$ cat src/rtl/seg_scan_controller.sv
// Four-digit multiplexed 7-segment scanner with dead-time blanking,
// brightness duty control and frame-synchronous double-buffered updates.
module seg_scan_controller #(
    parameter int FREQUENCY_IN   = 50_000_000,
    parameter int SCAN_FREQUENCY = 1000,
    parameter int DEAD_CYCLES    = 8
) (
    input  logic        clk,
    input  logic        rst,
    input  logic        load_in,
    input  logic [15:0] value_in,
    input  logic [3:0]  dp_in,
    input  logic        blank_lz_in,
    input  logic [2:0]  bright_in,
    output logic        ready_out,
    output logic        frame_out,
    output logic [3:0]  seg_cs_out,
    output logic [7:0]  seg_data_out
);

    localparam int SLOT = FREQUENCY_IN / SCAN_FREQUENCY;
    localparam int CW   = $clog2(SLOT + 1);
    localparam int PW   = CW + 4;

    localparam logic [CW-1:0] SLOT_LAST = CW'(SLOT - 1);
    localparam logic [CW-1:0] DEAD_N    = CW'(DEAD_CYCLES);
    localparam logic [PW-1:0] ON_BASE   = PW'(SLOT - DEAD_CYCLES);

    typedef enum logic [1:0] {
        PH_DEAD,
        PH_ON,
        PH_OFF
    } phase_t;

    phase_t        phase;
    logic [CW-1:0] pos;
    logic [1:0]    digit;
    logic [CW-1:0] on_len;

    logic [15:0]   act_val;
    logic [3:0]    act_dp;
    logic          act_blz;
    logic [15:0]   sh_val;
    logic [3:0]    sh_dp;
    logic          sh_blz;
    logic          pending;
    logic          rdy_arm;

    logic [PW-1:0] on_prod;
    logic [CW-1:0] on_calc;
    logic [CW-1:0] pos_inc;
    logic          slot_start;
    logic          frame_start;
    logic          last;
    logic          on_done;
    logic          take;
    logic          apply;

    logic [3:0]    nib;
    logic          lead;
    logic [6:0]    glyph;
    logic [7:0]    seg_nxt;

    always_comb begin
        on_prod     = (ON_BASE * PW'(bright_in) + ON_BASE) >> 3;
        on_calc     = (on_prod == '0) ? CW'(1) : on_prod[CW-1:0];
        pos_inc     = pos + CW'(1);
        slot_start  = (pos == '0);
        frame_start = slot_start && (digit == 2'd0);
        last        = (pos == SLOT_LAST);
        on_done     = ((pos_inc - DEAD_N) == on_len);
        take        = load_in && ready_out;
        apply       = frame_start && pending;
    end

    // Leading-zero test looks at this nibble and everything above it.
    always_comb begin
        nib = act_val[{digit, 2'b00} +: 4];
        unique case (digit)
            2'd0:    lead = 1'b0;
            2'd1:    lead = (act_val[15:4] == '0);
            2'd2:    lead = (act_val[15:8] == '0);
            default: lead = (act_val[15:12] == '0);
        endcase
        unique case (nib)
            4'h0: glyph = 7'h3F;
            4'h1: glyph = 7'h06;
            4'h2: glyph = 7'h5B;
            4'h3: glyph = 7'h4F;
            4'h4: glyph = 7'h66;
            4'h5: glyph = 7'h6D;
            4'h6: glyph = 7'h7D;
            4'h7: glyph = 7'h07;
            4'h8: glyph = 7'h7F;
            4'h9: glyph = 7'h6F;
            4'hA: glyph = 7'h77;
            4'hB: glyph = 7'h7C;
            4'hC: glyph = 7'h39;
            4'hD: glyph = 7'h5E;
            4'hE: glyph = 7'h79;
            default: glyph = 7'h71;
        endcase
        seg_nxt = {act_dp[digit], (act_blz && lead) ? 7'h00 : glyph};
    end

    // State holds the slot position about to be presented on the outputs.
    always_ff @(posedge clk or negedge rst) begin
        if (!rst) begin
            phase        <= PH_DEAD;
            pos          <= '0;
            digit        <= 2'd0;
            on_len       <= CW'(1);
            act_val      <= '0;
            act_dp       <= '0;
            act_blz      <= 1'b0;
            sh_val       <= '0;
            sh_dp        <= '0;
            sh_blz       <= 1'b0;
            pending      <= 1'b0;
            rdy_arm      <= 1'b0;
            ready_out    <= 1'b1;
            frame_out    <= 1'b0;
            seg_cs_out   <= '0;
            seg_data_out <= '0;
        end else begin
            frame_out    <= frame_start;
            seg_cs_out   <= (phase == PH_ON) ? (4'b0001 << digit) : 4'b0000;
            seg_data_out <= (phase == PH_ON) ? seg_nxt : 8'h00;

            unique case (phase)
                PH_DEAD: if (pos_inc == DEAD_N) phase <= PH_ON;
                PH_ON:   if (on_done) phase <= last ? PH_DEAD : PH_OFF;
                PH_OFF:  if (last) phase <= PH_DEAD;
                default: phase <= PH_DEAD;
            endcase

            if (slot_start) on_len <= on_calc;

            if (last) begin
                pos   <= '0;
                digit <= digit + 2'd1;
            end else begin
                pos <= pos_inc;
            end

            if (apply) begin
                act_val <= sh_val;
                act_dp  <= sh_dp;
                act_blz <= sh_blz;
                pending <= 1'b0;
            end
            rdy_arm <= apply;

            if (take) begin
                sh_val    <= value_in;
                sh_dp     <= dp_in;
                sh_blz    <= blank_lz_in;
                pending   <= 1'b1;
                ready_out <= 1'b0;
            end else if (rdy_arm) begin
                ready_out <= 1'b1;
            end
        end
    end

endmodule

$ cat config.mk
export PLATFORM = asap7
export DESIGN_NAME = seg_scan_controller
export DESIGN_NICKNAME = d
export VERILOG_FILES = /design/src/rtl/seg_scan_controller.sv
export SDC_FILE = /design/constraint.sdc
export NUM_CORES = 1
export LEC_CHECK = 0
export BUFFER_PORTS_ARGS = -buffer_cell BUFx2_ASAP7_75t_R
export CORE_MARGIN = 2.5
export CORE_UTILIZATION = 55
export CORNER = TC
export DETAILED_ROUTE_END_ITERATION = 12
export PLACE_DENSITY = 0.82
export SYNTH_ARGS = -nofsm -noshare
export SYNTH_HDL_FRONTEND = slang
export SYNTH_SLANG_ARGS = --single-unit
$ cat constraint.sdc
# times in ps, capacitances in fF
create_clock -name clk -period 440 [get_ports clk]
set_input_delay 44 -clock clk [delete_from_list [all_inputs] [get_ports clk]]
set_output_delay 44 -clock clk [all_outputs]
set_load 2 [all_outputs]
==> results.md, run 1 <==
* Status: finished, violations left
* Failing checks: negative hold slack
* Nets at about 700
* Cell area power density at 5740 nW/um2
* Post-Syn Area at between 70 and 80 um2
* RR Startpoint: pos[7]$_DFF_PN0_
* Initial core utilization at 0.562
* Setup TNS at 0 ps
* Internal power at 0.000328 W
* FF/Latch Area at 34.9 um2
* Critical path arrival at between 400 and 500 ps
* Initial drt markers at 117
* Max Root-Sink Buffers at 2
* Comb power frac at 0.171
* Max FO, Critical Path at 5
* Slew of the pin with the lowest slew margin at 179 ps
* Final period utilization at 0.944
* WP data required at approximately 500 ps
* FILL cells at 625
* Mean post-synth cell area at about 0.15 um2
* Synthesis-to-finish area growth at 17.6%
* Switching Fraction at 0.336
* Routed via count at roughly 4900
* Hold WS at -0.257 ps
* Die area at around 270 um2
* DRT Pass-1 Iters at 4
* WL final at between 1000 and 1500 um
* First-pass GRT wire length at 2140 um
* Seq/Total Area, Yosys at 0.476
* Power Total at ~0.00049 W
* Placeable Area at about 130 um2
* Row count at 42
* Synth Instances at around 500
* Top cell type's share of synthesized area at 0.476
* Post-route insts no fill at around 750
* Slew margin rel. at 0.440
* Worst reg2reg setup slack at 25 ps
* Max Fclk at 2.41 GHz
* Number of synthesized register bits at a little over 90
* Critical path endpoint category: flip-flop
* Placed cells at 706
* Total global routing overflow at 0
* Pins Over Slew Limit at 0
* RSZ-0062 raised after global routing: false
* Synth warnings at 1
* CTS tree: done
* Sequential group share of total power at 0.520
* Die X-Extent at between 15 and 20 um
* Worst Hold Class: primary input to async pin
* DR WL/cell at 1.77 um
* Leakage power at 67.0 nW
* Number of global-route vias before repair at approximately 4400
* Drc violations at 0
* Clock Latency Late Sink at around 69 ps
* Die H at approximately 17 um
* Cts bufs inserted at 9
* RR Endpoint: phase[1]$_DFFE_PN0P_
* Maximum VDD drop at 3.35 mV
* Final setup vio count at 0
* Layout cell share with drive strength beyond 1 at 0.300
* Critical path class: flip-flop to flip-flop
* Reported max-cap violation count at 0
* Worst r2r path cells at 8
* Largest net degree at the start of global routing at 43
* DRT antenna net count at 0
* Synth top area cells: DFFASRHQNx1 (48%), NAND2x1 (5.1%), AO21x1 (4.8%), XNOR2x2 (4.6%), OA21x2 (4.5%)
* Psw at 0.000166 W
* Critical path launch point type: flip-flop
* Distinct cells, synth at 30
* Routability congestion estimate at 0.569
* Worst-path clk slew at roughly 32 ps
* Total global-route track usage at 0.0575
* Post-route minimum period at between 400 and 500 ps
* Io pins at a little over 40
* Fin. Hold Viols at 1
* Multi-input gate area at ~34 um2
* Number of port buffers at 40
* Clk sinks at 92
* Worst-case clock skew at between 5 and 6 ps
* Clock network fraction of total power at 0.309
* H-Tree Depth at 3
* Post-DP HPWL at 984 um
* Vias per inst at around 6.6
* Yosys top cell by area: DFFASRHQNx1
* Root buffer cell: BUFx4
* Number of diodes at 0
[per-layer routing]
| layer | routed length (um) | GRT usage |
|---|---|---|
| M4 | 151 | 0.0211 |
| M2 | 512 | 0.141 |
| M5 | 38 | 0.0161 |
| M3 | 613 | 0.104 |
| M6 | 0 | 0 |
| M7 | 0 | 0 |
[cell type report]
cell class,instances,area share
Clock buffer,9,0.0107
Clock inverter,7,0.0171
Inverter,54,0.0274
Multi-Input combinational cell,326,0.393
Sequential cell,92,0.405
Tap cell,84,0.0284
Tie cell,92,0.0467
Timing Repair Buffer,81,0.0717
[kinds of logic (layout without fill, tap and decap cells)]
group	after synthesis	after routing	share of synthesized area
buffers and inverters	80	151	0.0609
AO/OA/AOI/OAI	114	114	0.162
flip-flops	92	92	0.476
AND/OR/NAND/NOR	178	178	0.226
other	1	92	0.000597
XOR/XNOR	34	34	0.0744
[flip-flops by register name, indices dropped and copies added (netlist names), 4 cells and up]
name and cells:
on_len 14, sh_dp 4, seg_data_out 8, act_dp 4, act_val 16, seg_cs_out 4
pos 16, sh_val 16
[layout by cell type, fill, tap and decap left out]
cell type	netlist	final
AND2x2	14	14
AND3x1	27	27
AND4x1	13	13
AND5x1	4	4
AO21x1	40	40
AO22x1	1	1
AOI21x1	16	16
AOI22x1	1	1
BUFx2	22	62
BUFx3	1	19
BUFx4	0	9
CKINVDCx5p33	0	2
CKINVDCx8	0	1
DFFASRHQNx1	92	92
INVx1	54	54
INVx5	0	1
INVx6	0	1
INVx8	0	2
NAND2x1	43	43
NAND3x1	2	2
NOR2x1	36	36
NOR3x1	5	5
OA211x2	15	15
OA21x2	32	32
OA22x2	1	1
OA31x2	1	1
OAI21x1	7	7
OR2x2	4	4
OR3x1	18	18
OR4x1	10	10
OR5x1	2	2
TIEHIx1	1	92
XNOR2x2	21	21
XOR2x2	13	13
[Yosys cell counts]
cell type / count
OA22x2: 1
AND2x2: 14
AND4x1: 13
BUFx3: 1
OA21x2: 32
AOI21x1: 16
BUFx6f: 2
OR4x1: 10
AND5x1: 4
OR5x1: 2
OAI21x1: 7
TIEHIx1: 1
NOR3x1: 5
XOR2x2: 13
XNOR2x2: 21
NAND2x1: 43
INVx1: 54
BUFx4f: 1
AOI22x1: 1
AND3x1: 27
OR3x1: 18
NOR2x1: 36
BUFx2: 22
OA31x2: 1
OR2x2: 4
AO22x1: 1
AO21x1: 40
NAND3x1: 2
DFFASRHQNx1: 92
OA211x2: 15
[critical path: stages, from the launching register on]
cell	delay (ps)
DFFASRHQNx1	79
OR4x1	58
OR4x1	60
OR3x1	45
OR3x1	32
OA211x2	35
OA31x2	29
OR5x1	44
AOI21x1	13
[what timing repair did]
item / 4_1_cts / 5_1_grt
hold buffers: 23 / 0
setup endpoints to repair: 0 / 0
resized for setup: 0 / 0
setup buffers: 0 / 0
endpoints found under the hold margin: 60 / 0
[through the flow]
stage	hold WS [ps]	setup WS (ps)	cell area [um2]	util
floorplan	17.3	9.06	77.2	-
global route	0.519	15.1	86.2	0.661
CTS	5.70	27.9	86.2	0.661
global placement	53.2	34.4	82.1	0.629
finish	-0.257	24.5	86.2	0.661
detailed placement	54.7	28.5	82.1	0.629
[power groups by stage]
stage	clock network (W)	logic, W	registers (W)
floorplan	0	0.0000677	0.000259
global placement	0	0.0000787	0.000263
detailed placement	0	0.0000802	0.000263
CTS	0.000153	0.0000840	0.000257
global route	0.000162	0.0000892	0.000259
finish	0.000153	0.0000844	0.000257
[worst max path at each step]
stage	from	endpoint	slack, ps	cells past startpoint
finish	pos[7]$_DFF_PN0_	phase[1]$_DFFE_PN0P_	25	8
global route	pos[7]$_DFF_PN0_	phase[1]$_DFFE_PN0P_	15	8
CTS	pos[7]$_DFF_PN0_	phase[1]$_DFFE_PN0P_	28	8
detailed placement	pos[7]$_DFF_PN0_	phase[1]$_DFFE_PN0P_	29	8
global placement	pos[7]$_DFF_PN0_	phase[1]$_DFFE_PN0P_	34	8
floorplan	pos[0]$_DFF_PN0_	phase[1]$_DFFE_PN0P_	9	10
No activity file was read; power rests on OpenSTA's default activity.
==> run 2, diff against run 1 <==
--- a/config.mk
+++ b/config.mk
@@ -10,6 +10,7 @@
 export CORE_UTILIZATION = 55
 export CORNER = TC
 export DETAILED_ROUTE_END_ITERATION = 12
+export HOLD_SLACK_MARGIN = 6.0
 export PLACE_DENSITY = 0.82
 export SYNTH_ARGS = -nofsm -noshare
 export SYNTH_HDL_FRONTEND = slang
==> results.md, run 2 (same netlist as run 1, synthesis figures left out) <==
* Pins Over Slew Limit at 0 (unchanged)
* Max Fclk at 2.41 GHz (about the same)
* Routability congestion estimate at 0.569 (unchanged)
* Vias per inst at 6.57 (about the same)
* Leakage power at 68.4 nW (+2.0%)
* Initial drt markers at 137 (+17%)
* Die X-Extent at 16.5 um (unchanged)
* Drc violations at 0 (unchanged)
* Post-route minimum period at 415 ps (-0.386 ps)
* Post_cts resized at 0 (unchanged)
* Row count at 42 (unchanged)
* Maximum VDD drop at 3.36 mV (+0.47%)
* Placement Cell Area at 82.1 um2 (unchanged)
* Placeable Area at 130 um2 (unchanged)
* Final period utilization at 0.943 (about the same)
* RR Startpoint: pos[7]$_DFF_PN0_
* WL final at 1350 um (+2.4%)
* H-Tree Depth at 3 (unchanged)
* Max Root-Sink Buffers at 2 (unchanged)
* Switching Fraction at 0.336 (about the same)
* Die H at 16.5 um (unchanged)
* Hold_sp: dp_in[2]
* Clock network fraction of total power at 0.307 (-0.002)
* Post-DP HPWL at 984 um (unchanged)
* Psw at 0.000167 W (+0.75%)
* Worst r2r path cells at 8 (unchanged)
* Routed via count at 5027 (+2.7%)
* Critical path endpoint category: flip-flop
* DR WL/cell at 1.76 um (-0.32%)
* Origin of the worst setup path: pos[7]$_DFF_PN0_
* Sequential group share of total power at 0.517 (-0.003)
* Critical path arrival at 463 ps (about the same)
* Most frequent cells in the layout: DFFASRHQNx1 (92), TIEHIx1 (92), BUFx2 (82), INVx1 (54), NAND2x1 (43)
* Hold WS at 9.10 ps (+9.35 ps)
* Number of port buffers at 40 (unchanged)
* Final worst setup slack at 24.9 ps (+0.386 ps)
* Cts bufs inserted at 9 (unchanged)
* Max FO, Critical Path at 5 (unchanged)
* Hold path cells at 3
* Critical path class: flip-flop to flip-flop
* Number of diodes at 0 (unchanged)
* Hold path endpoint: sh_dp[2]$_DFFE_PN0P_
* First-pass GRT wire length at 2140 um (+0.23%)
* CTS Hold Bufs at 26 (+13%)
* Reported max-cap violation count at 0 (unchanged)
* Status: complete, no violations
* Total global routing overflow at 0 (unchanged)
* Internal power at 0.000330 W (+0.69%)
* Final setup vio count at 0 (unchanged)
* Worst-path clk slew at 33 ps (about the same)
* Post-route cell area at 87.6 um2 (+1.7%)
* Initial core utilization at 0.562 (unchanged)
* Worst reg2reg setup slack at 25 ps (about the same)
* DRT Pass-1 Iters at 3 (-1)
* Critical path launch point type: flip-flop
* Nets at 703 (+2.9%)
* Fin. Hold Viols at 0 (-1)
* Clock Latency Late Sink at 68 ps (about the same)
* Cell area power density at 5680 nW/um2 (-0.96%)
* WP data required at 488 ps (about the same)
* Root buffer cell: BUFx4
* Largest net degree at the start of global routing at 43 (unchanged)
* Slowest CP cell: DFFASRHQNx1
* RSZ-0062 raised after global routing: false
* Layout cell share with drive strength beyond 1 at 0.320 (+0.0206)
* CP cell instances: OR4x1, OR4x1, OR3x1, OR3x1, OA211x2, OA31x2, OR5x1, AOI21x1
* Total global-route track usage at 0.0576 (+0.0000985)
* Slew margin rel. at 0.434 (-0.00680)
* Die area at 274 um2 (unchanged)
* # Post-CTS Setup Buffers at 0 (unchanged)
* Comb power frac at 0.176 (+0.005)
* RR Endpoint: phase[1]$_DFFE_PN0P_
* Setup TNS at 0 ps (unchanged)
* Io pins at 41 (unchanged)
* Slew of the pin with the lowest slew margin at 181 ps (+2.18 ps)
* Synthesis-to-finish area growth at 19.6%
* CTS tree: done
* Dpl ws at 28.5 ps (unchanged)
* Worst-case clock skew at 5.77 ps (-0.00311 ps)
* Clk sinks at 92 (unchanged)
* Number of global-route vias before repair at 4436 (+0.52%)
* DRT antenna net count at 0 (unchanged)
* Top Registers: act_val: 16 flops, pos: 16 flops, sh_val: 16 flops
* Worst Hold Class: primary input to flip-flop
* Worst path max stage delay at 79 ps (about the same)
==> run 2: cell types whose count changed in the layout (fill, tap and decap cells not counted), sizes merged <==
cell	change
BUF	+20
==> run 2: routing by layer <==
layer / GRT usage / wire, um
M7: 0 / 0
M2: 0.141 / 514
M5: 0.0163 / 32
M3: 0.104 / 643
M6: 0 / 0
M4: 0.0211 / 155
==> run 2: final cells by class <==
cell class / instances / area [um2]
Inverter: 54 / 2.36
Tap cell: 84 / 2.45
Timing Repair Buffer: 101 / 7.64
Tie cell: 92 / 4.02
Sequential cell: 92 / 34.9
Clock inverter: 7 / 1.47
Fill cell: 609 / 42.8
Clock buffer: 9 / 0.919
Multi-Input combinational cell: 326 / 33.9
==> run 2: worst max-delay path by stage <==
stage | to | slack [ps]
2_1_floorplan | phase[1]$_DFFE_PN0P_ | 9
3_3_place_gp | phase[1]$_DFFE_PN0P_ | 34
3_5_place_dp | phase[1]$_DFFE_PN0P_ | 29
4_1_cts | phase[1]$_DFFE_PN0P_ | 28
5_1_grt | phase[1]$_DFFE_PN0P_ | 15
6_report | phase[1]$_DFFE_PN0P_ | 25
==> run 2: worst max-delay path, delay by kind of cell, from the launching register on <==
| family | cells | cell delay [ps] |
|---|---|---|
| compound gates | 3 | 77 |
| flops | 1 | 79 |
| simple gates | 5 | 239 |
==> run 2: per-stage QoR <==
step,power [W],std cells,util
floorplan,0.000327,590,-
global placement,0.000342,706,0.629
detailed placement,0.000344,706,0.629
CTS,0.000495,748,0.662
global route,0.000513,765,0.672
finish,0.000498,765,0.672
==> run 2: power groups by stage <==
stage	combinational (W)	clock, W	sequential [W]
2_1_floorplan	0.0000677	0	0.000259
3_3_place_gp	0.0000787	0	0.000263
3_5_place_dp	0.0000802	0	0.000263
4_1_cts	0.0000844	0.000153	0.000257
5_1_grt	0.0000928	0.000162	0.000259
6_report	0.0000876	0.000153	0.000257
==> run 3, diff against run 2 <==
==> config.mk (replaced) <==
export PLATFORM = asap7
export DESIGN_NAME = seg_scan_controller
export DESIGN_NICKNAME = d
export VERILOG_FILES = /design/src/rtl/seg_scan_controller.sv
export SDC_FILE = /design/constraint.sdc
export NUM_CORES = 1
export LEC_CHECK = 0
export CORE_MARGIN = 2.5
export CORE_UTILIZATION = 57
export CORNER = TC
export DETAILED_ROUTE_END_ITERATION = 12
export DONT_BUFFER_PORTS = 1
export HOLD_SLACK_MARGIN = 6.0
export PLACE_DENSITY = 0.81
export SYNTH_ARGS = -nofsm -noshare
export SYNTH_HDL_FRONTEND = slang
export SYNTH_SLANG_ARGS = --single-unit
==> results.md, run 3 (same netlist as run 1, synthesis figures left out) <==
* Max Root-Sink Buffers at 2 (unchanged)
* Most frequent cells in the layout: DFFASRHQNx1 (92), TIEHIx1 (92), INVx1 (54), BUFx2 (54), NAND2x1 (43)
* Post-route insts no fill at 732 (-4.3%)
* Clock Latency Late Sink at 67 ps (about the same)
* Drc violations at 0 (unchanged)
* Post-route minimum period at 415 ps (-0.597 ps)
* Layout cell share with drive strength beyond 1 at 0.288 (-0.0324)
* Pins Over Slew Limit at 0 (unchanged)
* Number of global-route vias before repair at 4507 (+1.6%)
* Largest net degree at the start of global routing at 93 (+120%)
* DRT Pass-1 Iters at 3 (unchanged)
* Setup TNS at 0 ps (unchanged)
* Status: complete, no violations
* Critical path arrival at 462 ps (about the same)
* Nets at 672 (-4.4%)
* Final period utilization at 0.942 (-0.00136)
* Synthesis-to-finish area growth at 16.0%
* First-pass GRT wire length at 2220 um (+3.4%)
* Placeable Area at 125 um2 (-4.2%)
* Slew margin rel. at 0.394 (-0.0393)
* Post-DP HPWL at 978 um (-0.55%)
* Fin. Hold Viols at 0 (unchanged)
* RSZ-0062 raised after global routing: false
* Reported max-cap violation count at 0 (unchanged)
* DRT antenna net count at 0 (unchanged)
* Die X-Extent at 16.3 um (-1.2%)
* WL final at 1390 um (+2.9%)
* Routed via count at 4938 (-1.8%)
* Max FO, Critical Path at 9 (+4)
* Critical path class: flip-flop to flip-flop
* Critical path launch point type: flip-flop
* Final setup vio count at 0 (unchanged)
* Multi-input gate area at 33.9 um2 (unchanged)
* Cts bufs inserted at 9 (unchanged)
* Top Registers: act_val: 16 flops, pos: 16 flops, sh_val: 16 flops
* Worst-case clock skew at 5.22 ps (-0.543 ps)
* Initial drt markers at 148 (+8.0%)
* Clk sinks at 92 (unchanged)
* H-Tree Depth at 3 (unchanged)
* Die H at 16.3 um (-1.2%)
* Maximum VDD drop at 4.05 mV (+21%)
* Max Fclk at 2.41 GHz (+0.14%)
* Cell area power density at 6100 nW/um2 (+7.4%)
* Worst Hold Class: primary input to async pin
* WP data required at 488 ps (about the same)
* Number of diodes at 0 (unchanged)
* CTS tree: done
* Root buffer cell: BUFx4
* Total global-route track usage at 0.0630 (+0.00542)
* Placed cells at 661 (-6.4%)
* Slew of the pin with the lowest slew margin at 194 ps (+12.6 ps)
* Initial core utilization at 0.586 (+0.0247)
* DR WL/cell at 1.89 um (+7.5%)
* Row count at 41 (-2.4%)
* Routability congestion estimate at 0.584 (+2.7%)
* Critical path endpoint category: flip-flop
* Worst-path clk slew at 28 ps (-4 ps)
* FF/Latch Area at 34.9 um2 (unchanged)
* Leakage power at 65.5 nW (-4.2%)
* Die area at 267 um2 (-2.5%)
* Io pins at 41 (unchanged)
* Total global routing overflow at 0 (unchanged)
* Vias per inst at 6.75 (+2.7%)
* Number of port buffers at 0 (-100%)
* FILL cells at 576 (-5.4%)
==> run 3: cell type report <==
type / count / share of cell area
clock buffer: 11 / 0.0153
clock inverter: 5 / 0.00858
inverter: 54 / 0.0278
multi-input combinational: 326 / 0.399
sequential: 92 / 0.410
tap: 82 / 0.0281
tie: 92 / 0.0473
timing repair buffer: 70 / 0.0638
==> run 3: metal layers <==
layer  wire length (um)  global-route usage  vias up
M1                    -                   -     1868
M2                  503               0.146     2711
M3                  663               0.122      325
M4                  170              0.0223       34
M5                   48              0.0177        0
M6                    0                   0        0
M7                    0                   0        -
==> run 3: where the power goes <==
part           total [W]  leakage (nW)  internal (W)  switching [W]
Combinational   0.000109          47.0     0.0000633      0.0000458
Clock           0.000152          2.26     0.0000613      0.0000910
Sequential      0.000257          16.3      0.000232      0.0000247
==> run 3: through the flow <==
stage               power [W]  utilization  setup WS [ps]  cell area, um2  hold slack, ps
floorplan            0.000327            -           9.06            77.2            17.3
global placement     0.000331        0.631           32.0            78.8            26.2
detailed placement   0.000332        0.631           24.5            78.8            26.3
CTS                  0.000515        0.678           26.6            84.8            6.05
global route         0.000534        0.680           16.5            85.0            6.37
finish               0.000518        0.680           25.5            85.0            7.95
==> run 3: critical path, stage by stage (launching register included) <==
cell and delay, ps:
DFFASRHQNx1 65, OR4x1 70, OR4x1 63, OR3x1 44, OR3x1 31, OA211x2 35, OA31x2 29, OR5x1 44
AOI21x1 13
==> run 3: timing repair <==
item	in CTS	in global routing
setup buffers	0	0
endpoints found under the setup margin	0	0
hold buffers	52	3
hold endpoints to repair	125	24
==> run 3: path summary, 6_finish.rpt <==
check	cells after the start	endpoint	startpoint	slack, ps
worst max-delay path	8	phase[1]$_DFFE_PN0P_	pos[0]$_DFF_PN0_	25
worst min-delay path	3	seg_data_out[0]$_DFF_PN0_	rst	8
worst max register to register	8	phase[1]$_DFFE_PN0P_	pos[0]$_DFF_PN0_	25
worst min register to register	1	ready_out$_DFFE_PN1P_	rdy_arm$_DFF_PN0_	52
max in group asynchronous	3	on_len[0]$_DFFE_PN1P_	rst	321
min in group clk	3	sh_val[1]$_DFFE_PN0P_	value_in[1]	9
